Note: the PDK is modified. The flow below ran on ASAP7 with modified .lib files, in which the cells' delays, pin capacitances and power were randomly rescaled. The results are therefore not those of the original ASAP7. The other PDK files (.lef, .gds, wire RC) are unchanged.

`config.mk`:
```
export PLATFORM = asap7
export DESIGN_NAME = mc_ctrl_fsm_flat
export DESIGN_NICKNAME = d
export VERILOG_FILES = /design/src/rtl/mc_ctrl_fsm_if.sv /design/src/rtl/mc_ctrl_fsm.sv /design/src/flat_wrapper.sv
export SDC_FILE = /design/constraint.sdc
export NUM_CORES = 1
export LEC_CHECK = 0
export CORE_UTILIZATION = 65
export CORNER = TC
export DETAILED_ROUTE_END_ITERATION = 6
export DONT_BUFFER_PORTS = 1
export PLACE_DENSITY = 0.84
export SLEW_MARGIN = 20
export SYNTH_ARGS = -nofsm -noshare
export SYNTH_HDL_FRONTEND = slang
export SYNTH_SLANG_ARGS = --single-unit
export TC_NLDM_LIB_FILES = /design/modified/asap7sc7p5t_AO_RVT_TT_nldm_211120.lib /design/modified/asap7sc7p5t_INVBUF_RVT_TT_nldm_220122.lib /design/modified/asap7sc7p5t_OA_RVT_TT_nldm_211120.lib /design/modified/asap7sc7p5t_SIMPLE_RVT_TT_nldm_211120.lib /design/modified/asap7sc7p5t_SEQ_RVT_TT_nldm_220123.lib
```
`constraint.sdc`:
```
# times in ps, capacitances in fF
create_clock -name clk -period 978 [get_ports clk]
set_clock_uncertainty 5 [all_clocks]
set_input_delay 48.9 -clock clk [delete_from_list [all_inputs] [get_ports clk]]
set_output_delay 48.9 -clock clk [all_outputs]
set_load 1 [all_outputs]
```
`src/rtl/mc_ctrl_fsm_if.sv`:
```
// ----------------------------------------------------------------------------
// mc_ctrl_fsm_if
// Bundle of control/status signals between the multi-cycle MIPS control
// sequencer and the shared datapath.
//
// Signals:
//   opcode[5:0]     IR[31:26], sampled by the sequencer in DECODE
//   zero            ALU zero flag
//   mem_ready       memory completes the current access this cycle
//   pc_write        unconditional PC load
//   pc_write_cond   PC load if zero
//   pc_en           pc_write | (pc_write_cond & zero)
//   iord            memory address source: 0 = PC, 1 = ALUOut
//   mem_read        memory read request
//   mem_write       memory write request
//   ir_write        IR load
//   reg_dst         write register: 1 = rd, 0 = rt
//   mem_to_reg      write data: 1 = MDR, 0 = ALUOut
//   reg_write       register-file write enable
//   alu_src_a       0 = PC, 1 = A
//   alu_src_b[1:0]  00 = B, 01 = 4, 10 = sext imm, 11 = sext imm << 2
//   alu_op[1:0]     00 add, 01 sub, 10 funct
//   pc_source[1:0]  00 = ALU result, 01 = ALUOut, 10 = jump target
//   state[3:0]      current sequencer state code (debug)
//   err             sticky trap flag
//
// Modports: master = sequencer, slave = datapath side.
// ----------------------------------------------------------------------------
interface mc_ctrl_fsm_if;
  logic [5:0] opcode;
  logic       zero;
  logic       mem_ready;
  logic       pc_write;
  logic       pc_write_cond;
  logic       pc_en;
  logic       iord;
  logic       mem_read;
  logic       mem_write;
  logic       ir_write;
  logic       reg_dst;
  logic       mem_to_reg;
  logic       reg_write;
  logic       alu_src_a;
  logic [1:0] alu_src_b;
  logic [1:0] alu_op;
  logic [1:0] pc_source;
  logic [3:0] state;
  logic       err;

  modport master (
    input  opcode, zero, mem_ready,
    output pc_write, pc_write_cond, pc_en, iord, mem_read, mem_write,
           ir_write, reg_dst, mem_to_reg, reg_write, alu_src_a,
           alu_src_b, alu_op, pc_source, state, err
  );

  modport slave (
    output opcode, zero, mem_ready,
    input  pc_write, pc_write_cond, pc_en, iord, mem_read, mem_write,
           ir_write, reg_dst, mem_to_reg, reg_write, alu_src_a,
           alu_src_b, alu_op, pc_source, state, err
  );
endinterface

```
`src/rtl/mc_ctrl_fsm.sv`:
```
// ----------------------------------------------------------------------------
// mc_ctrl_fsm
// Multi-cycle MIPS control sequencer. Steps the shared datapath through
// FETCH/DECODE/EXECUTE/MEM/WB for R-type, lw, sw and beq, waits on the memory
// ready handshake and traps illegal opcodes and memory timeouts into a sticky
// ERR state that only rst leaves.
//
// Ports:
//   clk   system clock, rising edge
//   rst   asynchronous, active-high reset (all outputs forced to 0 while high)
//   bus   mc_ctrl_fsm_if.master: opcode/zero/mem_ready in, datapath controls,
//         state and err out
//
// Parameters:
//   MEM_TIMEOUT  wait cycles allowed per memory access (0 = no timeout)
//
// Optional feature:
//   MC_CTRL_JUMP_EN  when defined, opcode 2 runs a 3-cycle jump through the
//                    JUMP state; otherwise opcode 2 is illegal and traps.
// ----------------------------------------------------------------------------
module mc_ctrl_fsm #(
  parameter int unsigned MEM_TIMEOUT = 15
) (
  input logic           clk,
  input logic           rst,
  mc_ctrl_fsm_if.master bus
);

  typedef enum logic [3:0] {
    ST_FETCH    = 4'd0,
    ST_DECODE   = 4'd1,
    ST_MEM_ADDR = 4'd2,
    ST_MEM_RD   = 4'd3,
    ST_MEM_WB   = 4'd4,
    ST_MEM_WR   = 4'd5,
    ST_EXEC_R   = 4'd6,
    ST_R_WB     = 4'd7,
    ST_BRANCH   = 4'd8,
`ifdef MC_CTRL_JUMP_EN
    ST_JUMP     = 4'd9,
`endif
    ST_ERR      = 4'd15
  } state_t;

  localparam logic [5:0] OP_RTYPE = 6'd0;
  localparam logic [5:0] OP_J     = 6'd2;
  localparam logic [5:0] OP_BEQ   = 6'd4;
  localparam logic [5:0] OP_LW    = 6'd35;
  localparam logic [5:0] OP_SW    = 6'd43;

  // The counter holds the number of wait cycles already spent; the trap fires
  // on the wait cycle that would bring it to MEM_TIMEOUT.
  localparam logic [7:0] TO_LAST = (MEM_TIMEOUT == 32'd0) ? 8'd0 : 8'(MEM_TIMEOUT - 32'd1);

  state_t     state_r;
  state_t     state_nxt_s;
  logic [5:0] opcode_r;
  logic [7:0] wait_cnt_r;
  logic       wait_st_s;
  logic       timeout_s;

  logic       pc_write_s;
  logic       pc_write_cond_s;
  logic       iord_s;
  logic       mem_read_s;
  logic       mem_write_s;
  logic       ir_write_s;
  logic       reg_dst_s;
  logic       mem_to_reg_s;
  logic       reg_write_s;
  logic       alu_src_a_s;
  logic [1:0] alu_src_b_s;
  logic [1:0] alu_op_s;
  logic [1:0] pc_source_s;
  logic       err_s;

  assign wait_st_s = (state_r == ST_FETCH) || (state_r == ST_MEM_RD) || (state_r == ST_MEM_WR);
  // mem_ready on the deadline cycle wins over the trap.
  assign timeout_s = (MEM_TIMEOUT != 32'd0) && !bus.mem_ready && (wait_cnt_r == TO_LAST);

  // State register, latched opcode and memory wait counter.
  always_ff @(posedge clk or posedge rst) begin
    if (rst) begin
      state_r    <= ST_FETCH;
      opcode_r   <= 6'd0;
      wait_cnt_r <= 8'd0;
    end else begin
      state_r <= state_nxt_s;
      if (state_r == ST_DECODE) begin
        opcode_r <= bus.opcode;
      end else begin
        opcode_r <= opcode_r;
      end
      // Any state change clears the counter, covering entry to every wait state.
      if (state_nxt_s != state_r) begin
        wait_cnt_r <= 8'd0;
      end else if (wait_st_s && !bus.mem_ready && (wait_cnt_r != 8'hFF)) begin
        wait_cnt_r <= wait_cnt_r + 8'd1;
      end else begin
        wait_cnt_r <= wait_cnt_r;
      end
    end
  end

  // Next-state decode.
  always_comb begin
    state_nxt_s = state_r;
    case (state_r)
      ST_FETCH: begin
        if (bus.mem_ready)  state_nxt_s = ST_DECODE;
        else if (timeout_s) state_nxt_s = ST_ERR;
        else                state_nxt_s = ST_FETCH;
      end
      ST_DECODE: begin
        case (bus.opcode)
          OP_RTYPE:     state_nxt_s = ST_EXEC_R;
          OP_LW, OP_SW: state_nxt_s = ST_MEM_ADDR;
          OP_BEQ:       state_nxt_s = ST_BRANCH;
`ifdef MC_CTRL_JUMP_EN
          OP_J:         state_nxt_s = ST_JUMP;
`endif
          default:      state_nxt_s = ST_ERR;
        endcase
      end
      ST_MEM_ADDR: begin
        case (opcode_r)
          OP_LW:   state_nxt_s = ST_MEM_RD;
          OP_SW:   state_nxt_s = ST_MEM_WR;
          default: state_nxt_s = ST_ERR;
        endcase
      end
      ST_MEM_RD: begin
        if (bus.mem_ready)  state_nxt_s = ST_MEM_WB;
        else if (timeout_s) state_nxt_s = ST_ERR;
        else                state_nxt_s = ST_MEM_RD;
      end
      ST_MEM_WB: state_nxt_s = ST_FETCH;
      ST_MEM_WR: begin
        if (bus.mem_ready)  state_nxt_s = ST_FETCH;
        else if (timeout_s) state_nxt_s = ST_ERR;
        else                state_nxt_s = ST_MEM_WR;
      end
      ST_EXEC_R: state_nxt_s = ST_R_WB;
      ST_R_WB:   state_nxt_s = ST_FETCH;
      ST_BRANCH: state_nxt_s = ST_FETCH;
`ifdef MC_CTRL_JUMP_EN
      ST_JUMP:   state_nxt_s = ST_FETCH;
`endif
      ST_ERR:    state_nxt_s = ST_ERR;
      default:   state_nxt_s = ST_ERR;
    endcase
  end

  // Output decode from the current state (FETCH strobes qualified by mem_ready).
  always_comb begin
    pc_write_s      = 1'b0;
    pc_write_cond_s = 1'b0;
    iord_s          = 1'b0;
    mem_read_s      = 1'b0;
    mem_write_s     = 1'b0;
    ir_write_s      = 1'b0;
    reg_dst_s       = 1'b0;
    mem_to_reg_s    = 1'b0;
    reg_write_s     = 1'b0;
    alu_src_a_s     = 1'b0;
    alu_src_b_s     = 2'b00;
    alu_op_s        = 2'b00;
    pc_source_s     = 2'b00;
    err_s           = 1'b0;
    case (state_r)
      ST_FETCH: begin
        mem_read_s  = 1'b1;
        alu_src_b_s = 2'b01;
        ir_write_s  = bus.mem_ready;
        pc_write_s  = bus.mem_ready;
      end
      ST_DECODE: begin
        alu_src_b_s = 2'b11;
      end
      ST_MEM_ADDR: begin
        alu_src_a_s = 1'b1;
        alu_src_b_s = 2'b10;
      end
      ST_MEM_RD: begin
        mem_read_s = 1'b1;
        iord_s     = 1'b1;
      end
      ST_MEM_WB: begin
        reg_write_s  = 1'b1;
        mem_to_reg_s = 1'b1;
      end
      ST_MEM_WR: begin
        mem_write_s = 1'b1;
        iord_s      = 1'b1;
      end
      ST_EXEC_R: begin
        alu_src_a_s = 1'b1;
        alu_op_s    = 2'b10;
      end
      ST_R_WB: begin
        reg_write_s = 1'b1;
        reg_dst_s   = 1'b1;
      end
      ST_BRANCH: begin
        alu_src_a_s     = 1'b1;
        alu_op_s        = 2'b01;
        pc_write_cond_s = 1'b1;
        pc_source_s     = 2'b01;
      end
`ifdef MC_CTRL_JUMP_EN
      ST_JUMP: begin
        pc_write_s  = 1'b1;
        pc_source_s = 2'b10;
      end
`endif
      ST_ERR: begin
        err_s = 1'b1;
      end
      default: begin
        err_s = 1'b1;
      end
    endcase
  end

  // rst gates every output combinationally so no strobe leaks while reset is held.
  assign bus.pc_write      = ~rst & pc_write_s;
  assign bus.pc_write_cond = ~rst & pc_write_cond_s;
  assign bus.pc_en         = ~rst & (pc_write_s | (pc_write_cond_s & bus.zero));
  assign bus.iord          = ~rst & iord_s;
  assign bus.mem_read      = ~rst & mem_read_s;
  assign bus.mem_write     = ~rst & mem_write_s;
  assign bus.ir_write      = ~rst & ir_write_s;
  assign bus.reg_dst       = ~rst & reg_dst_s;
  assign bus.mem_to_reg    = ~rst & mem_to_reg_s;
  assign bus.reg_write     = ~rst & reg_write_s;
  assign bus.alu_src_a     = ~rst & alu_src_a_s;
  assign bus.alu_src_b     = rst ? 2'b00 : alu_src_b_s;
  assign bus.alu_op        = rst ? 2'b00 : alu_op_s;
  assign bus.pc_source     = rst ? 2'b00 : pc_source_s;
  assign bus.err           = ~rst & err_s;
  assign bus.state         = state_r;

endmodule

```
`src/flat_wrapper.sv`:
```
// flat-port wrapper written by rule: the top's interface ports become plain ports
module mc_ctrl_fsm_flat 
#(
  parameter int unsigned MEM_TIMEOUT = 15
)
  (clk, rst, bus_opcode, bus_zero, bus_mem_ready, bus_pc_write, bus_pc_write_cond, bus_pc_en, bus_iord, bus_mem_read, bus_mem_write, bus_ir_write, bus_reg_dst, bus_mem_to_reg, bus_reg_write, bus_alu_src_a, bus_alu_src_b, bus_alu_op, bus_pc_source, bus_state, bus_err);
  mc_ctrl_fsm_if bus_i ();
  input logic clk;
  input logic rst;
  input wire logic [$bits(bus_i.opcode)-1:0] bus_opcode;
  input wire logic [$bits(bus_i.zero)-1:0] bus_zero;
  input wire logic [$bits(bus_i.mem_ready)-1:0] bus_mem_ready;
  output wire logic [$bits(bus_i.pc_write)-1:0] bus_pc_write;
  output wire logic [$bits(bus_i.pc_write_cond)-1:0] bus_pc_write_cond;
  output wire logic [$bits(bus_i.pc_en)-1:0] bus_pc_en;
  output wire logic [$bits(bus_i.iord)-1:0] bus_iord;
  output wire logic [$bits(bus_i.mem_read)-1:0] bus_mem_read;
  output wire logic [$bits(bus_i.mem_write)-1:0] bus_mem_write;
  output wire logic [$bits(bus_i.ir_write)-1:0] bus_ir_write;
  output wire logic [$bits(bus_i.reg_dst)-1:0] bus_reg_dst;
  output wire logic [$bits(bus_i.mem_to_reg)-1:0] bus_mem_to_reg;
  output wire logic [$bits(bus_i.reg_write)-1:0] bus_reg_write;
  output wire logic [$bits(bus_i.alu_src_a)-1:0] bus_alu_src_a;
  output wire logic [$bits(bus_i.alu_src_b)-1:0] bus_alu_src_b;
  output wire logic [$bits(bus_i.alu_op)-1:0] bus_alu_op;
  output wire logic [$bits(bus_i.pc_source)-1:0] bus_pc_source;
  output wire logic [$bits(bus_i.state)-1:0] bus_state;
  output wire logic [$bits(bus_i.err)-1:0] bus_err;
  assign bus_i.opcode = bus_opcode;
  assign bus_i.zero = bus_zero;
  assign bus_i.mem_ready = bus_mem_ready;
  assign bus_pc_write = bus_i.pc_write;
  assign bus_pc_write_cond = bus_i.pc_write_cond;
  assign bus_pc_en = bus_i.pc_en;
  assign bus_iord = bus_i.iord;
  assign bus_mem_read = bus_i.mem_read;
  assign bus_mem_write = bus_i.mem_write;
  assign bus_ir_write = bus_i.ir_write;
  assign bus_reg_dst = bus_i.reg_dst;
  assign bus_mem_to_reg = bus_i.mem_to_reg;
  assign bus_reg_write = bus_i.reg_write;
  assign bus_alu_src_a = bus_i.alu_src_a;
  assign bus_alu_src_b = bus_i.alu_src_b;
  assign bus_alu_op = bus_i.alu_op;
  assign bus_pc_source = bus_i.pc_source;
  assign bus_state = bus_i.state;
  assign bus_err = bus_i.err;
  mc_ctrl_fsm #(.MEM_TIMEOUT(MEM_TIMEOUT)) u_core (.clk(clk), .rst(rst), .bus(bus_i));
endmodule
```
`asap7_excerpts/config.mk`:
```
# Excerpt of asap7/config.mk
# The design's config.mk overrides what is set with ?=.
export DONT_USE_CELLS          = *x1p*_ASAP7* *xp*_ASAP7*
export DONT_USE_CELLS          += SDF* ICG*
export IO_PLACER_H             ?= M4
export IO_PLACER_V             ?= M5
export PLACE_DENSITY ?= 0.60
export MIN_ROUTING_LAYER       ?= M2
export MIN_CLK_ROUTING_LAYER   ?= M4
export MAX_ROUTING_LAYER       ?= M7
```
`asap7_excerpts/tech.lef`:
```
# Excerpt of asap7/lef/asap7_tech_1x_201209.lef
LAYER M2
  TYPE ROUTING ;
  DIRECTION HORIZONTAL ;
  WIDTH 0.018 ;
  PITCH 0.045 0.036 ;
END M2
LAYER M3
  TYPE ROUTING ;
  DIRECTION VERTICAL ;
  PITCH 0.036 ;
  WIDTH 0.018 ;
END M3
LAYER M4
  TYPE ROUTING ;
  DIRECTION HORIZONTAL ;
  PITCH 0.048 ;
  WIDTH 0.024 ;
END M4
LAYER M5
  TYPE ROUTING ;
  DIRECTION VERTICAL ;
  PITCH 0.048 ;
  WIDTH 0.024 ;
END M5
LAYER M6
  TYPE ROUTING ;
  DIRECTION HORIZONTAL ;
  PITCH 0.064 ;
  WIDTH 0.032 ;
END M6
LAYER M7
  TYPE ROUTING ;
  DIRECTION VERTICAL ;
  PITCH 0.064 ;
  WIDTH 0.032 ;
  TYPE ROUTING ;
  DIRECTION VERTICAL ;
END M7
# Excerpt of asap7/lef/asap7sc7p5t_28_R_1x_220121a.lef
SITE asap7sc7p5t
  CLASS CORE ;
  SIZE 0.054 BY 0.270 ;
END asap7sc7p5t
```
`asap7_excerpts/setRC.tcl`:
```
# Excerpt of asap7/setRC.tcl
# Resistance in kohm and capacitance in fF, per um of wire. Final timing uses extracted values instead.
set_layer_rc -layer M2 -resistance 4.62311E-02 -capacitance 1.84542E-01
set_layer_rc -layer M3 -resistance 3.63251E-02 -capacitance 1.53955E-01
set_layer_rc -layer M4 -resistance 2.03083E-02 -capacitance 1.89434E-01
set_layer_rc -layer M5 -resistance 1.93005E-02 -capacitance 1.71593E-01
set_layer_rc -layer M6 -resistance 1.18619E-02 -capacitance 1.76146E-01
set_layer_rc -layer M7 -resistance 1.25311E-02 -capacitance 1.47030E-01
set_wire_rc -signal -resistance 3.23151E-02 -capacitance 1.73323E-01
set_wire_rc -clock -resistance 5.13971E-02 -capacitance 1.44549E-01
```
`asap7_excerpts/modified/cells.lib`:
```
/* modified .lib (not the original values) */
/* Excerpt of the modified library that the flow read. It holds, for a selection of cell families,
   the type with the most instances after synthesis (run 1). Some cells of the worst setup path
   after layout (run 1) are included. Some of that path's arcs have their delay table, with only the
   index points near the path's slews and loads. Of an arc's conditions, only those that set its
   delay on the path are kept. The other tables are samples, cut to their first index points. Units
   and nominal conditions, the same in each file, are given once. Other cells, attributes and tables
   are omitted. */
/* /design/modified/asap7sc7p5t_AO_RVT_TT_nldm_211120.lib (modified) */
library (asap7sc7p5t_AO_RVT_TT_nldm_211120) {
  delay_model : table_lookup;
  capacitive_load_unit (1,ff);
  leakage_power_unit : "1pW";
  time_unit : "1ps";
  voltage_unit : "1V";
  nom_voltage : 0.7;
  lu_table_template (delay_template_7x7_x1) {
    variable_1 : input_net_transition;
    variable_2 : total_output_net_capacitance;
  }
  cell (AO21x1_ASAP7_75t_R) {
    area : 0.08748;
    leakage_power () {
      value : 133.466;
    }
    pin (Y) {
      direction : output;
      function : "(A1 * A2) + (B)";
    }
    pin (A1) {
      direction : input;
      capacitance : 0.750634;
    }
    pin (A2) {
      direction : input;
      capacitance : 0.769527;
    }
    pin (B) {
      direction : input;
      capacitance : 0.770495;
    }
  }
  cell (AOI221x1_ASAP7_75t_R) {
    area : 0.20412;
    pin (Y) {
      direction : output;
      function : "(!A1 * !B1 * !C) + (!A1 * !B2 * !C) + (!A2 * !B1 * !C) + (!A2 * !B2 * !C)";
      timing () {
        related_pin : "A1";
        timing_sense : negative_unate;
        timing_type : combinational;
        when : "(A2 * !B1 * !B2 * !C)";
        cell_fall (delay_template_7x7_x1) {
          index_1 ("5, 10, 20, 40");
          index_2 ("2.88, 5.76, 11.52");
          values ( \
            "22.8042, 36.0926, 62.3708", \
            "24.0182, 37.2719, 63.6669", \
            "26.5338, 39.7812, 66.0906", \
            "31.6735, 45.3485, 71.7102" \
          );
        }
      }
    }
    pin (A1) {
      direction : input;
      capacitance : 1.19107;
    }
    pin (A2) {
      direction : input;
      capacitance : 1.12787;
    }
    pin (B1) {
      direction : input;
      capacitance : 1.19065;
    }
    pin (B2) {
      direction : input;
      capacitance : 1.13549;
    }
    pin (C) {
      direction : input;
      capacitance : 1.17349;
    }
  }
}
/* /design/modified/asap7sc7p5t_INVBUF_RVT_TT_nldm_220122.lib (modified) */
library (asap7sc7p5t_INVBUF_RVT_TT_nldm_211120) {
  lu_table_template (delay_template_7x7_x1) {
    variable_1 : input_net_transition;
    variable_2 : total_output_net_capacitance;
  }
  cell (BUFx2_ASAP7_75t_R) {
    area : 0.0729;
    leakage_power () {
      value : 189.632;
    }
    pin (Y) {
      direction : output;
      function : "A";
      timing () {
        related_pin : "A";
        timing_sense : positive_unate;
        timing_type : combinational;
        cell_rise (delay_template_7x7_x1) {
          index_1 ("5, 10, 20");
          index_2 ("1.44, 2.88, 5.76");
          values ( \
            "20.5669, 24.5936, 31.8498", \
            "22.7258, 26.668, 34.0571", \
            "26.6492, 30.618, 37.8421" \
          );
        }
      }
    }
    pin (A) {
      direction : input;
      capacitance : 0.550307;
    }
  }
  cell (INVx1_ASAP7_75t_R) {
    area : 0.04374;
    leakage_power () {
      value : 78.273;
    }
    pin (Y) {
      direction : output;
      function : "!A";
      timing () {
        related_pin : "A";
        timing_sense : negative_unate;
        timing_type : combinational;
        cell_rise (delay_template_7x7_x1) {
          index_1 ("5, 10");
          index_2 ("0.72, 1.44");
          values ( \
            "8.42672, 12.0063", \
            "10.6132, 14.1714" \
          );
        }
      }
    }
    pin (A) {
      direction : input;
      capacitance : 0.694319;
    }
  }
}
/* /design/modified/asap7sc7p5t_OA_RVT_TT_nldm_211120.lib (modified) */
library (asap7sc7p5t_OA_RVT_TT_nldm_211120) {
  lu_table_template (delay_template_7x7_x1) {
    variable_1 : input_net_transition;
    variable_2 : total_output_net_capacitance;
  }
  power_lut_template (power_template_7x7_x1) {
    variable_1 : input_transition_time;
    variable_2 : total_output_net_capacitance;
  }
  cell (OA211x2_ASAP7_75t_R) {
    area : 0.11664;
    pin (Y) {
      direction : output;
      function : "(A1 * B * C) + (A2 * B * C)";
      timing () {
        related_pin : "B";
        timing_sense : positive_unate;
        timing_type : combinational;
        when : "(A1 * !A2 * C)";
        cell_rise (delay_template_7x7_x1) {
          index_1 ("10, 20, 40, 80");
          index_2 ("2.88, 5.76");
          values ( \
            "27.1333, 32.9482", \
            "29.1408, 34.9499", \
            "33.0447, 38.8869", \
            "38.8047, 44.7307" \
          );
        }
      }
    }
    pin (A1) {
      direction : input;
      capacitance : 0.590591;
    }
    pin (A2) {
      direction : input;
      capacitance : 0.625459;
    }
    pin (B) {
      direction : input;
      capacitance : 0.476513;
    }
    pin (C) {
      direction : input;
      capacitance : 0.489389;
    }
  }
  cell (OA21x2_ASAP7_75t_R) {
    area : 0.10206;
    leakage_power () {
      value : 225.834;
    }
    pin (Y) {
      direction : output;
      function : "(A1 * B) + (A2 * B)";
      internal_power () {
        related_pin : "B";
        when : "(!A1 * A2)";
        rise_power (power_template_7x7_x1) {
          index_1 ("5, 10, 20");
          index_2 ("1.44, 2.88, 5.76");
          values ( \
            "0.221405, 0.232105, 0.24296", \
            "0.216685, 0.227062, 0.238195", \
            "0.211351, 0.216155, 0.228246" \
          );
        }
      }
    }
    pin (A1) {
      direction : input;
      capacitance : 0.671168;
    }
    pin (A2) {
      direction : input;
      capacitance : 0.707718;
    }
    pin (B) {
      direction : input;
      capacitance : 0.692911;
    }
  }
}
/* /design/modified/asap7sc7p5t_SIMPLE_RVT_TT_nldm_211120.lib (modified) */
library (asap7sc7p5t_SIMPLE_RVT_TT_nldm_211120) {
  lu_table_template (delay_template_7x7_x1) {
    variable_1 : input_net_transition;
    variable_2 : total_output_net_capacitance;
  }
  power_lut_template (power_template_7x7_x1) {
    variable_1 : input_transition_time;
    variable_2 : total_output_net_capacitance;
  }
  cell (AND2x4_ASAP7_75t_R) {
    area : 0.1458;
    pin (Y) {
      direction : output;
      function : "(A * B)";
      timing () {
        related_pin : "A";
        timing_sense : positive_unate;
        timing_type : combinational;
        cell_rise (delay_template_7x7_x1) {
          index_1 ("40, 80, 160");
          index_2 ("2.88, 5.76");
          values ( \
            "31.7903, 36.2659", \
            "38.3147, 42.8536", \
            "46.728, 51.511" \
          );
        }
      }
    }
    pin (A) {
      direction : input;
      capacitance : 0.971679;
    }
    pin (B) {
      direction : input;
      capacitance : 0.937096;
    }
  }
  cell (AND3x1_ASAP7_75t_R) {
    area : 0.08748;
    leakage_power () {
      value : 133.003;
    }
    pin (Y) {
      direction : output;
      function : "(A * B * C)";
      internal_power () {
        related_pin : "C";
        rise_power (power_template_7x7_x1) {
          index_1 ("5, 10, 20");
          index_2 ("0.72, 1.44");
          values ( \
            "0.0932653, 0.0973337", \
            "0.0901984, 0.0940803", \
            "0.0856769, 0.089199" \
          );
        }
      }
    }
    pin (A) {
      direction : input;
      capacitance : 0.560267;
    }
    pin (B) {
      direction : input;
      capacitance : 0.525364;
    }
    pin (C) {
      direction : input;
      capacitance : 0.524675;
    }
  }
  cell (NAND2x1_ASAP7_75t_R) {
    area : 0.08748;
    leakage_power () {
      value : 146.889;
    }
    pin (Y) {
      direction : output;
      function : "(!A) + (!B)";
    }
    pin (A) {
      direction : input;
      capacitance : 1.25753;
    }
    pin (B) {
      direction : input;
      capacitance : 1.25772;
    }
  }
  cell (NAND3x1_ASAP7_75t_R) {
    area : 0.16038;
    pin (Y) {
      direction : output;
      function : "(!A) + (!B) + (!C)";
      timing () {
        related_pin : "C";
        timing_sense : negative_unate;
        timing_type : combinational;
        cell_rise (delay_template_7x7_x1) {
          index_1 ("20, 40, 80");
          index_2 ("0.72, 1.44");
          values ( \
            "23.4205, 26.9406", \
            "31.682, 35.8288", \
            "43.7906, 49.4231" \
          );
        }
      }
    }
    pin (A) {
      direction : input;
      capacitance : 1.64285;
    }
    pin (B) {
      direction : input;
      capacitance : 1.60062;
    }
    pin (C) {
      direction : input;
      capacitance : 1.53416;
    }
  }
  cell (NOR2x1_ASAP7_75t_R) {
    area : 0.08748;
    leakage_power () {
      value : 95.1928;
    }
    pin (Y) {
      direction : output;
      function : "(!A * !B)";
      timing () {
        related_pin : "A";
        timing_sense : negative_unate;
        timing_type : combinational;
        cell_rise (delay_template_7x7_x1) {
          index_1 ("5, 10, 20");
          index_2 ("0.72, 1.44, 2.88");
          values ( \
            "7.88173, 10.2644, 14.9582", \
            "9.15863, 11.5601, 16.2783", \
            "11.186, 13.8582, 18.6017" \
          );
        }
      }
    }
    pin (A) {
      direction : input;
      capacitance : 0.89121;
    }
    pin (B) {
      direction : input;
      capacitance : 0.90529;
    }
  }
  cell (OR4x1_ASAP7_75t_R) {
    area : 0.10206;
    leakage_power () {
      value : 104.816;
    }
    pin (Y) {
      direction : output;
      function : "(A) + (B) + (C) + (D)";
      timing () {
        related_pin : "A";
        timing_sense : positive_unate;
        timing_type : combinational;
        cell_rise (delay_template_7x7_x1) {
          index_1 ("5, 10");
          index_2 ("0.72, 1.44, 2.88");
          values ( \
            "15.251, 18.7153, 25.2953", \
            "17.1663, 20.6141, 27.2002" \
          );
        }
      }
    }
    pin (A) {
      direction : input;
      capacitance : 0.530596;
    }
    pin (B) {
      direction : input;
      capacitance : 0.491151;
    }
    pin (C) {
      direction : input;
      capacitance : 0.487522;
    }
    pin (D) {
      direction : input;
      capacitance : 0.504836;
    }
  }
  cell (TIEHIx1_ASAP7_75t_R) {
    area : 0.04374;
    leakage_power () {
      value : 1.51692;
    }
    pin (H) {
      direction : output;
      function : "1";
    }
  }
  cell (XOR2x2_ASAP7_75t_R) {
    area : 0.16038;
    leakage_power () {
      value : 375.693;
    }
    pin (Y) {
      direction : output;
      function : "(A * !B) + (!A * B)";
      timing () {
        related_pin : "A";
        timing_sense : positive_unate;
        timing_type : combinational;
        when : "!B";
        cell_rise (delay_template_7x7_x1) {
          index_1 ("5, 10");
          index_2 ("1.44, 2.88, 5.76");
          values ( \
            "23.5173, 27.5057, 34.3412", \
            "24.7488, 28.7345, 35.5699" \
          );
        }
      }
    }
    pin (A) {
      direction : input;
      capacitance : 0.90242;
    }
    pin (B) {
      direction : input;
      capacitance : 0.95259;
    }
  }
}
/* /design/modified/asap7sc7p5t_SEQ_RVT_TT_nldm_220123.lib (modified) */
library (asap7sc7p5t_SEQ_RVT_TT_nldm_220123) {
  lu_table_template (delay_template_7x7) {
    variable_1 : input_net_transition;
    variable_2 : total_output_net_capacitance;
  }
  power_lut_template (passive_power_template_7x1) {
    variable_1 : input_transition_time;
  }
  cell (DFFASRHQNx1_ASAP7_75t_R) {
    area : 0.37908;
    leakage_power () {
      value : 395.32;
    }
    pin (QN) {
      direction : output;
      function : "IQN";
      timing () {
        related_pin : "CLK";
        timing_sense : non_unate;
        timing_type : rising_edge;
        cell_rise (delay_template_7x7) {
          index_1 ("40, 80, 160");
          index_2 ("11.52, 23.04, 46.08");
          values ( \
            "104.926, 147.25, 231", \
            "112.212, 154.508, 238.424", \
            "122.045, 164.346, 248.095" \
          );
        }
      }
    }
    pin (CLK) {
      direction : input;
      capacitance : 0.527705;
      internal_power () {
        when : "(!D * !RESETN * !SETN * !QN)";
        rise_power (passive_power_template_7x1) {
          index_1 ("5, 10");
          values ( \
            "0.333767, 0.330135" \
          );
        }
      }
    }
    pin (D) {
      direction : input;
      capacitance : 0.640314;
    }
    pin (RESETN) {
      direction : input;
      capacitance : 0.843361;
    }
    pin (SETN) {
      direction : input;
      capacitance : 1.23057;
    }
    ff (IQN,IQNN) {
      clear : "!SETN";
      clocked_on : "CLK";
      next_state : "!D";
      preset : "!RESETN";
    }
  }
}
```
(results with the modified .lib)
# Use of the excerpt's cells after synthesis (run 1)
[synth_cells_by_type] lib_cell="DFFASRHQNx1" count=18 total_area_um2=6.823
[synth_cells_by_type] lib_cell="AND3x1" count=17 total_area_um2=1.487
[synth_cells_by_type] lib_cell="NAND2x1" count=13 total_area_um2=1.137
[synth_cells_by_type] lib_cell="OA21x2" count=12 total_area_um2=1.225
[synth_cells_by_type] lib_cell="AO21x1" count=9 total_area_um2=0.787
[synth_cells_by_type] lib_cell="INVx1" count=9 total_area_um2=0.394
[synth_cells_by_type] lib_cell="OR4x1" count=5 total_area_um2=0.510
[synth_cells_by_type] lib_cell="NOR2x1" count=5 total_area_um2=0.437
[synth_cells_by_type] lib_cell="BUFx2" count=5 total_area_um2=0.364
[synth_cells_by_type] lib_cell="XOR2x2" count=3 total_area_um2=0.481
[synth_cells_by_type] lib_cell="NAND3x1" count=2 total_area_um2=0.321
[synth_cells_by_type] lib_cell="AND2x4" count=2 total_area_um2=0.292
[synth_cells_by_type] lib_cell="OA211x2" count=2 total_area_um2=0.233
[synth_cells_by_type] lib_cell="AOI221x1" count=1 total_area_um2=0.204
[synth_cells_by_type] lib_cell="TIEHIx1" count=1 total_area_um2=0.044
[synth_cells_by_type] lib_cell="types not in the excerpt (25)" count=51 total_area_um2=5.803
[synth_cells_by_type] lib_cell="total" count=155 total_area_um2=20.543

# Slew, load and delay along the final worst setup path (run 1)
# With extracted wires. A load is pins plus wire; the timer also models wire resistance, so a delay can differ from the table's value at that load.
[layout_launch] path_type="flip-flop to flip-flop" launch_clock_arrival_ps=57.2
[layout_arcs] lib_cell="DFFASRHQNx1" arc="CLK->QN" edges="rise->rise" input_wire_delay_ps=0.0 input_slew_ps=41.9 load_fF=13.07 cell_delay_ps=110.3 out_arrival_ps=167.5
[layout_arcs] lib_cell="AND2x4" arc="B->Y" edges="rise->rise" input_wire_delay_ps=1.4 input_slew_ps=119.1 load_fF=7.52 cell_delay_ps=53.6 out_arrival_ps=222.4
[layout_arcs] lib_cell="AND3x2" arc="C->Y" edges="rise->rise" input_wire_delay_ps=1.4 input_slew_ps=30.0 load_fF=5.54 cell_delay_ps=52.2 out_arrival_ps=276.1
[layout_arcs] lib_cell="AND2x4" arc="A->Y" edges="rise->rise" input_wire_delay_ps=0.7 input_slew_ps=41.8 load_fF=3.18 cell_delay_ps=32.5 out_arrival_ps=309.3
[layout_arcs] lib_cell="AOI221x1" arc="A1->Y" edges="rise->fall" input_wire_delay_ps=0.2 input_slew_ps=15.6 load_fF=3.83 cell_delay_ps=29.6 out_arrival_ps=339.1
[layout_arcs] lib_cell="NAND3x1" arc="C->Y" edges="fall->rise" input_wire_delay_ps=0.5 input_slew_ps=53.9 load_fF=0.73 cell_delay_ps=36.0 out_arrival_ps=375.5
[layout_arcs] lib_cell="OA211x2" arc="B->Y" edges="rise->rise" input_wire_delay_ps=0.1 input_slew_ps=33.9 load_fF=5.51 cell_delay_ps=36.9 out_arrival_ps=412.5
[layout_arcs] lib_cell="AND4x2" arc="A->Y" edges="rise->rise" input_wire_delay_ps=0.7 input_slew_ps=27.4 load_fF=0.76 cell_delay_ps=43.9 out_arrival_ps=457.0
[layout_path_end] arrival_ps=457.1 required_ps=1012.6 slack_ps=555.5

(results with the modified .lib)
==> run metrics, run 1 <==
fin crit period=422.5 ps; total negative slack=0 ps; wire length per cell=1.769 um; H-tree lvl count=1; share of layout cells above drive strength 1=31.25%; Synth Area per Inst=0.1325 um2; CTS root buffer=BUFx2; initial core utilization=68.40%; Reg clk slew, reported paths=42 ps; Max Cap Viol=0; post-DP HPWL=293.8 um; pins over their slew limit=0; #FFs+latches synth=18; Layout area overhead=10.29%; # nets final=187; Post-CTS Setup Bufs=0; DRC=0; Fmax achieved=2367 MHz; Pleak=20.99 nW; clock latency at the later pin of the worst-skew pair=57 ps; via/cell ratio=6.986; Max IR drop VDD=4297 uV; DRT antenna net count=0; actual slew at the worst max-slew pin=119.1 ps; status=complete, no violations; Slew headroom=62.78%; DP Cell Count=204; diode count=0; Netlist Area Pre-Place=20.54 um2; Setup CP Type=reg -> reg; GPL Wtd Cong=0.5334; DP Area=21.74 um2; Core Region=30.03 um2; Die ar.=58.08 um2; async set-reset flop share out of synthesis=100.0%; Startpoint Class=register; Post-Route WL=382 um; final worst-path cycle share=43.20%; total clock sinks=18; RSZ-0062 raised after global routing=no; Max FO, Critical Path=11; power per cell area=6367 nW/um2; DR iter-0 viols=18; clock buffer depth=2; Util after Layout=75.44%; Die Span Y=7.621 um; Num CTS Buffers=3; # setup viols final=0; area leader, netlist=DFFASRHQNx1; CP required=1013 ps; cells after synthesis=155; library cells used by synthesis=40; share of the synthesized area in the top cell type=33.22%; largest net degree at the start of global routing=27; CTS tree=built; port bufs=0; vias in the first global route=1351; nature of the critical path endpoint=register; post-synthesis sequential area ratio=33.22%; leading post-synthesis cells by cell area=DFFASRHQNx1 33%, AND3x1 7.2%, OA21x2 6.0%, NAND2x1 5.5%, AO21x1 3.8%; Post-synth top flop=DFFASRHQNx1; Tot GR Track Use=8.217%; drt pass-1 iters=3; Syn. warnings=1; Final Hold Vio Count=0; WP data arrival=457 ps; Die Span X=7.621 um; Remaining Overflow, GRT=0; vias=1509; Hold Path Class=in -> async; Ports=32; Rows=20; WHS=1.855 ps; Final Instance Count excl. Fillers=216; first-pass GRT wire length=628 um; Final Instance Area=22.66 um2
==> registers in the layout (all words and copies together), names as in the netlist <==
name,flops
u_core.wait_cnt_r,8
u_core.opcode_r,6
u_core.bus.state,4
==> where the power goes <==
group / internal [W] / switching, W / leakage [nW] / total [W]
Sequential: 0.0000343 / 0.0000123 / 4.08 / 0.0000465
Clock: 0.00000792 / 0.00000738 / 0.474 / 0.0000153
Combinational: 0.0000406 / 0.0000418 / 16.4 / 0.0000824
Total: 0.0000828 / 0.0000615 / 21.0 / 0.000144
==> critical path: stages, from the launching register on <==
cell and delay (ps):
DFFASRHQNx1 110, AND2x4 54, AND3x2 52, AND2x4 32, AOI221x1 30, NAND3x1 36
OA211x2 37, AND4x2 44
==> cells in the final DEF, fill, tap and decap left out, drive strengths merged <==
master,netlist,final
OA21,12,12
NOR2,5,5
OR5,2,2
NAND2,13,13
AND3,20,20
AND4,6,6
AND5,1,1
AND2,6,6
TIELO,1,1
XNOR2,3,3
AO22,1,1
OR2,7,7
TIEHI,1,18
INV,12,12
OR3,5,5
NOR3,1,1
DFFASRHQN,18,18
OAI21,3,3
BUF,9,13
AO32,2,2
OA211,2,2
XOR2,3,3
NAND3,2,2
AOI211,3,3
AOI21,1,1
AO211,1,1
AOI221,1,1
OR4,5,5
AO21,9,9
==> logic make-up after synthesis <==
family / Yosys count / synth area share, %
AND/OR/NAND/NOR: 73 / 35.13
AO/OA/AOI/OAI: 35 / 19.66
buffers and inverters: 21 / 6.813
flip-flops: 18 / 33.22
XOR/XNOR: 6 / 4.755
other: 2 / 0.4258
==> cells in the mapped netlist, types with 2 or more instances <==
library cell,n
OR3x1,5
BUFx3,2
AND2x2,4
INVx2,2
BUFx2,5
AND4x2,3
OA211x2,2
AOI211x1,3
AND4x1,3
OR5x1,2
AND2x4,2
XOR2x2,3
AO21x1,9
OR2x4,2
NAND3x1,2
OAI21x1,3
OR2x2,5
AND3x1,17
NOR2x1,5
XNOR2x2,2
INVx1,9
OA21x2,12
DFFASRHQNx1,18
AND3x2,2
OR4x1,5
AO32x1,2
NAND2x1,13
==> per-stage QoR <==
stage	power [W]	worst slack (ps)
floorplan	0.0001291	620.4
global placement	0.0001275	567.7
detailed placement	0.0001284	562.8
CTS	0.0001440	559.6
global route	0.0001487	549.9
finish	0.0001443	555.5
==> timing repair <==
action,CTS,global route
resized for setup,0,0
hold endpoints to repair,6,2
endpoints found under the setup margin,0,0
hold buffers,6,2
==> routing by layer <==
metal | global-route usage, % | wire (um)
M7 | 0 | 0
M6 | 0 | 0
M5 | 2.525 | 13
M4 | 2.686 | 46
M3 | 15.97 | 186
M2 | 19.22 | 136
==> layout make-up <==
class	instances	area, um2
Multi-Input combinational cell	114	12.23
Sequential cell	18	6.823
Timing Repair Buffer	9	0.6707
Tap cell	40	1.166
Inverter	12	0.5978
Fill cell	151	7.377
Tie cell	19	0.8311
Clock buffer	4	0.3353
==> path summary, 6_finish.rpt <==
check                                       end  cells after the start           startpoint  slack [ps]
max reg2reg                u_core.wait_cnt_r[1]                      7  u_core.bus.state[1]         556
min in group clk             u_core.opcode_r[5]                      2        bus_opcode[5]           3
max                        u_core.wait_cnt_r[1]                      7  u_core.bus.state[1]         556
min                         u_core.bus.state[0]                      2                  rst           2
min reg2reg                  u_core.opcode_r[0]                      2   u_core.opcode_r[0]          60
max in group asynchronous  u_core.wait_cnt_r[2]                      2                  rst         935
Power figures use the tool's default switching activity.
==> run 2: changes to the inputs <==
--- a/config.mk
+++ b/config.mk
@@ -5,11 +5,12 @@
 export SDC_FILE = /design/constraint.sdc
 export NUM_CORES = 1
 export LEC_CHECK = 0
-export CORE_UTILIZATION = 65
+export ABC_AREA = 1
+export CORE_UTILIZATION = 64
 export CORNER = TC
 export DETAILED_ROUTE_END_ITERATION = 6
 export DONT_BUFFER_PORTS = 1
-export PLACE_DENSITY = 0.84
+export PLACE_DENSITY = 0.82
 export SLEW_MARGIN = 20
 export SYNTH_ARGS = -nofsm -noshare
 export SYNTH_HDL_FRONTEND = slang
==> constraint.sdc (replaced) <==
# times in ps, capacitances in fF
create_clock -name clk -period 410 [get_ports clk]
set_clock_uncertainty 5 [all_clocks]
set_input_delay 20.5 -clock clk [delete_from_list [all_inputs] [get_ports clk]]
set_output_delay 20.5 -clock clk [all_outputs]
set_load 1 [all_outputs]
(results with the modified .lib)
==> run 2 against run 1 <==
Die area rose by 30%. Final area rose by 39%. Utilization fell by 2.2 points. Synthesized area rose by 39%. Sequential share of layout area fell by 8.5 points. Critical endpoint is now u_core.wait_cnt_r[5]. Largest power group is now registers.
==> run metrics, run 2 <==
async set-reset flop share out of synthesis=100.0%; Power Internal=0.00006230 W; critical path startpoint=u_core.bus.state[1]; Max Cap Viol=0; final worst-path cycle share=88.41%; Remaining Overflow, GRT=0; fillers=236; Die Span X=8.683 um; Top reg by flops=u_core.wait_cnt_r; CP required=456 ps; max reg flops=8; total negative slack=0 ps; #FFs+latches synth=18; hold path start=bus_mem_ready; Max FO, Critical Path=15; CTS root buffer=BUFx2; Startpoint Class=register; DR iter-0 viols=26; post-DP HPWL=394.3 um; Die Span Y=8.683 um; Storage cell area=6.823 um2; nature of the critical path endpoint=register; vias in the first global route=1732; Sw Share=27.33%; Synth Area per Inst=0.1217 um2; Slew headroom=65.95%; Fmax achieved=2759 MHz; hold_buf cts=21; leading post-synthesis cells by cell area=DFFASRHQNx1 24%, NOR2x1 14%, NOR3x1 12%, NAND2x1 6.7%, NOR2x2 5.6%; diode count=0; DRC=0; Post-synth top cells=46 x NOR2x1, 32 x INVx1, 22 x NAND2x1, 22 x NOR3x1, 18 x DFFASRHQNx1; H-tree lvl count=1; Reg clk slew, reported paths=43 ps; port bufs=0; CTS tree=built; most frequent cells in the layout=46 x NOR2x1, 32 x INVx1, 24 x BUFx2, 22 x NAND2x1, 22 x NOR3x1; Final Hold Vio Count=0; DRT antenna net count=0; Post-Route WL=485 um; area leader, netlist=DFFASRHQNx1; wire length per cell=1.540 um; Syn. warnings=1; Setup CP Type=reg -> reg; Clock power frac=42.8%; Ports=32; actual slew at the worst max-slew pin=109.0 ps; Tot GR Track Use=8.243%; drt pass-1 iters=2; reg2reg start=u_core.bus.state[1]; Reg power frac=45.3%; Multi-input gate area=18.46 um2; first-pass GRT wire length=802 um; # nets final=278; share of layout cells above drive strength 1=23.97%; most common cell in the netlist=NOR2x1; cells after synthesis=235; library cells used by synthesis=31; fin crit period=362.5 ps; pins over their slew limit=0; Num CTS Buffers=3; Comb pwr share=11.9%; WHS=3.038 ps; Pleak=34.51 nW; largest net degree at the start of global routing=16; clock buffer depth=2; GPL Wtd Cong=0.5826; power per cell area=2721 nW/um2; most common cell after layout, fill and taps aside=NOR2x1; RSZ-0062 raised after global routing=no; total clock sinks=18; initial core utilization=66.43%; Hold Path Class=in -> reg; sw power=0.00002345 W; post-synthesis sequential area ratio=23.87%; CTS resizes=0; Die ar.=75.39 um2; Core Region=43.04 um2; Post-synth top flop=DFFASRHQNx1; status=complete, no violations; # setup viols final=0; Max IR drop VDD=912.8 uV; share of the synthesized area in the top cell type=23.87%; Layout area overhead=10.25%; vias=1945; WP data arrival=409 ps; Post-CTS Setup Bufs=0; via/cell ratio=6.175; Netlist Area Pre-Place=28.59 um2; clock latency at the later pin of the worst-skew pair=58 ps; Rows=24
## run 2: final timing paths
path	end	slack [ps]	cells after the start
max in group asynchronous	u_core.wait_cnt_r[5]	349	3
min in group asynchronous	u_core.bus.state[1]	15	3
max	u_core.wait_cnt_r[5]	48	11
min	u_core.bus.state[2]	3	5
max reg2reg	u_core.wait_cnt_r[5]	48	11
min reg2reg	u_core.wait_cnt_r[6]	68	3
## run 2: cells by family (layout without fill, tap and decap cells)
kind of cell | Yosys count | count (layout) | share of synthesized area (%)
buffers and inverters | 51 | 66 | 11.27
AO/OA/AOI/OAI | 39 | 39 | 15.20
XOR/XNOR | 4 | 4 | 2.244
other | 2 | 19 | 0.3060
AND/OR/NAND/NOR | 121 | 121 | 47.12
flip-flops | 18 | 18 | 23.87
## run 2: final cells by class
| class | count | share of cell area (%) |
|---|---|---|
| Multi-Input combinational cell | 164 | 58.56 |
| Sequential cell | 18 | 21.65 |
| Inverter | 40 | 6.522 |
| Timing Repair Buffer | 22 | 5.134 |
| Tap cell | 48 | 4.440 |
| Tie cell | 19 | 2.636 |
| Clock buffer | 4 | 1.064 |
## run 2: worst max-delay path, cell delays in order, from the launching register on
cell and delay [ps]:
DFFASRHQNx1 106, INVx8 22, NOR2x2 18, INVx3 13
NOR2x2 32, OAI21x1 28, NOR2x2 18, NOR3x2 18
INVx2 14, NOR3x1 11, OAI21x1 42, NOR3x1 20
## run 2: routing by layer
layer / vias to the layer above / GRT usage [%] / routed length (um)
M1: 771 / - / -
M2: 1043 / 18.85 / 182
M3: 114 / 15.47 / 225
M4: 17 / 2.323 / 53
M5: 0 / 3.790 / 23
M6: 0 / 0 / 0
M7: - / 0 / 0
## run 2: power by group through the flow
stage | Combinational (W) | Clock, W | Sequential [W]
after floorplan | 0.00000697 | 0 | 0.0000404
after global placement | 0.00000587 | 0 | 0.0000404
after detailed placement | 0.00000590 | 0 | 0.0000404
after CTS | 0.0000102 | 0.0000377 | 0.0000388
after global routing | 0.0000107 | 0.0000393 | 0.0000388
final | 0.0000102 | 0.0000367 | 0.0000388
## run 2: per-stage QoR
step	total power (W)	setup WS, ps	instances	util (%)	area, um2
floorplan	0.00004741	108.3	252	-	29.34
global placement	0.00004630	61.24	290	68.90	29.66
detailed placement	0.00004633	58.31	290	68.90	29.66
CTS	0.00008670	49.53	315	73.24	31.52
global route	0.00008881	37.21	315	73.24	31.52
finish	0.00008578	47.53	315	73.24	31.52
==> run 3: changes to the inputs <==
--- a/config.mk
+++ b/config.mk
@@ -6,12 +6,13 @@
 export NUM_CORES = 1
 export LEC_CHECK = 0
 export ABC_AREA = 1
-export CORE_UTILIZATION = 64
+export CORE_ASPECT_RATIO = 1.5
+export CORE_UTILIZATION = 57
 export CORNER = TC
 export DETAILED_ROUTE_END_ITERATION = 6
 export DONT_BUFFER_PORTS = 1
-export PLACE_DENSITY = 0.82
-export SLEW_MARGIN = 20
+export PLACE_DENSITY = 0.78
+export SLEW_MARGIN = 30
 export SYNTH_ARGS = -nofsm -noshare
 export SYNTH_HDL_FRONTEND = slang
 export SYNTH_SLANG_ARGS = --single-unit
==> constraint.sdc (replaced) <==
# times in ps, capacitances in fF
create_clock -name clk -period 320 [get_ports clk]
set_clock_uncertainty 5 [all_clocks]
set_input_delay 16 -clock clk [delete_from_list [all_inputs] [get_ports clk]]
set_output_delay 16 -clock clk [all_outputs]
set_load 1 [all_outputs]
(results with the modified .lib)
==> run 3 against run 2 <==
First-iteration DRC count shrank 19%. Critical path depth shrank 3. Power grew 30%. Final area grew 8.9%. Sequential cell count is the same. Largest power group unchanged. Largest cell class unchanged. Sequential share of layout area shrank 1.8 points. Via count grew 3.5%.
==> run metrics, run 3 (synthesized netlist as in run 2, its figures left out) <==
status=complete, no violations; CP max stage delay=97 ps; critical path's most frequent cell=NOR3x1; # setup viols final=0; R2R Setup Slk=0.07 ps; vias in the first global route=2031; Reg clk slew, reported paths=44 ps; Post-Route WL=512 um; Rows=31; Die Span Y=10.67 um; diode count=0; WHS=1.552 ps; share of layout cells above drive strength 1=31.96%; nature of the critical path endpoint=register; H-tree lvl count=1; GPL Wtd Cong=0.5303; crit-path leading delay family=simple AND/OR/NAND/NOR gates; most frequent cells in the layout=45 x NOR2x1, 29 x INVx1, 24 x BUFx2, 23 x BUFx3; Tot GR Track Use=8.311%; Max Cap Viol=0; Die ar.=83.06 um2; CTS root buffer=BUFx2; via/cell ratio=5.705; Setup CP Type=reg -> reg; wire length per cell=1.450 um; Crit path buffers/inverters=1; # nets final=302; Final Hold Vio Count=0; Die Span X=7.782 um; Hold Path Class=in -> reg; DR iter-0 viols=21; Core Region=47.91 um2; DP Area=31.96 um2; largest net degree at the start of global routing=13; port bufs=0; Max IR drop VDD=2055 uV; final worst-path cycle share=99.98%; total negative slack=0 ps; Pleak=42.41 nW; Remaining Overflow, GRT=0; DRC=0; WP data arrival=373 ps; vias=2014; CTS tree=built; clock latency at the later pin of the worst-skew pair=58 ps; initial core utilization=59.68%; fin crit period=319.9 ps; drt pass-1 iters=2; CP required=373 ps; max reg flops=8; Max FO, Critical Path=8; Startpoint Class=register; Ports=32; power per cell area=3240 nW/um2; Slowest cell on crit path=DFFASRHQNx1; most common cell after layout, fill and taps aside=NOR2x1; clock buffer depth=2; Fmax achieved=3126 MHz; Num CTS Buffers=3; DRT antenna net count=0; RSZ-0062 raised after global routing=yes; crit-path cells=NAND2x2 > BUFx3 > NOR3x1 > NOR3x1 > AND2x4 > AOI21x1 > OAI22x1 > NOR3x1; first-pass GRT wire length=878 um; Layout area overhead=20.04%; Slew headroom=71.44%; actual slew at the worst max-slew pin=91.39 ps; post-DP HPWL=424.4 um; total clock sinks=18; Top reg by flops=u_core.wait_cnt_r; Final Instance Area=34.32 um2; pins over their slew limit=0
## run 3: cell count changes in the layout (fill, tap and decap cells not counted), moves of 2 or more
cell / change
BUFx3: +22
INVx1: -3
INVx2: +3
BUFx6f: +2
## run 3: where the power goes
part	internal [W]	switching, W
registers	0.0000497	0
logic	0.00000582	0.00000742
clock network	0.0000242	0.0000239
## run 3: worst paths after layout
| check | start | to | cells past startpoint |
|---|---|---|---|
| min in group asynchronous | rst | u_core.bus.state[3] | 3 |
| worst max-delay path | u_core.bus.state[2] | u_core.wait_cnt_r[7] | 8 |
| worst max register to register | u_core.bus.state[2] | u_core.wait_cnt_r[7] | 8 |
| max in group asynchronous | rst | u_core.opcode_r[3] | 3 |
| worst min register to register | u_core.wait_cnt_r[6] | u_core.wait_cnt_r[6] | 3 |
| worst min-delay path | bus_opcode[0] | u_core.bus.state[1] | 6 |
## run 3: tightest hold or removal path: stages
cell and delay [ps]:
NOR2x1 7, NAND2x1 13, NOR2x1 9, NOR2x1 13, AOI21x1 13, NAND2x1 12
## run 3: timing repair
item,in CTS,in global routing
gates resized for setup,3,3
setup endpoints to repair,2,10
hold buffers,21,0
gates cloned,0,0
pin swaps,1,3
setup buffers,2,1
hold endpoints to repair,18,0
## run 3: cell type report
cell class                 instances  area [um2]
timing repair buffer              46       3.835
tap                               62       1.808
fill                             257       13.59
tie                               19      0.8311
sequential                        18       6.823
multi-input combinational        164       18.59
inverter                          40       2.100
clock buffer                       4      0.3353
## run 3: metrics by stage
step           setup slack (ps)  util, %  instances   power [W]
6_report                0.06525    71.64        353   0.0001112
5_1_grt                  -7.665    71.64        353   0.0001138
4_1_cts                  0.1767    71.27        352   0.0001114
3_5_place_dp              3.514    66.71        325  0.00005934
3_3_place_gp              7.524    66.71        325  0.00005933
2_1_floorplan             18.32        -        252  0.00006074
## run 3: layer usage
metal / track usage (%) / wire length (um) / up-vias
M6: 0 / 0 / 0
M5: 1.747 / 11 / 0
M3: 20.14 / 289 / 84
M2: 15.57 / 171 / 1095
M1: - / - / 819
M4: 2.247 / 39 / 16
M7: 0 / 0 / -
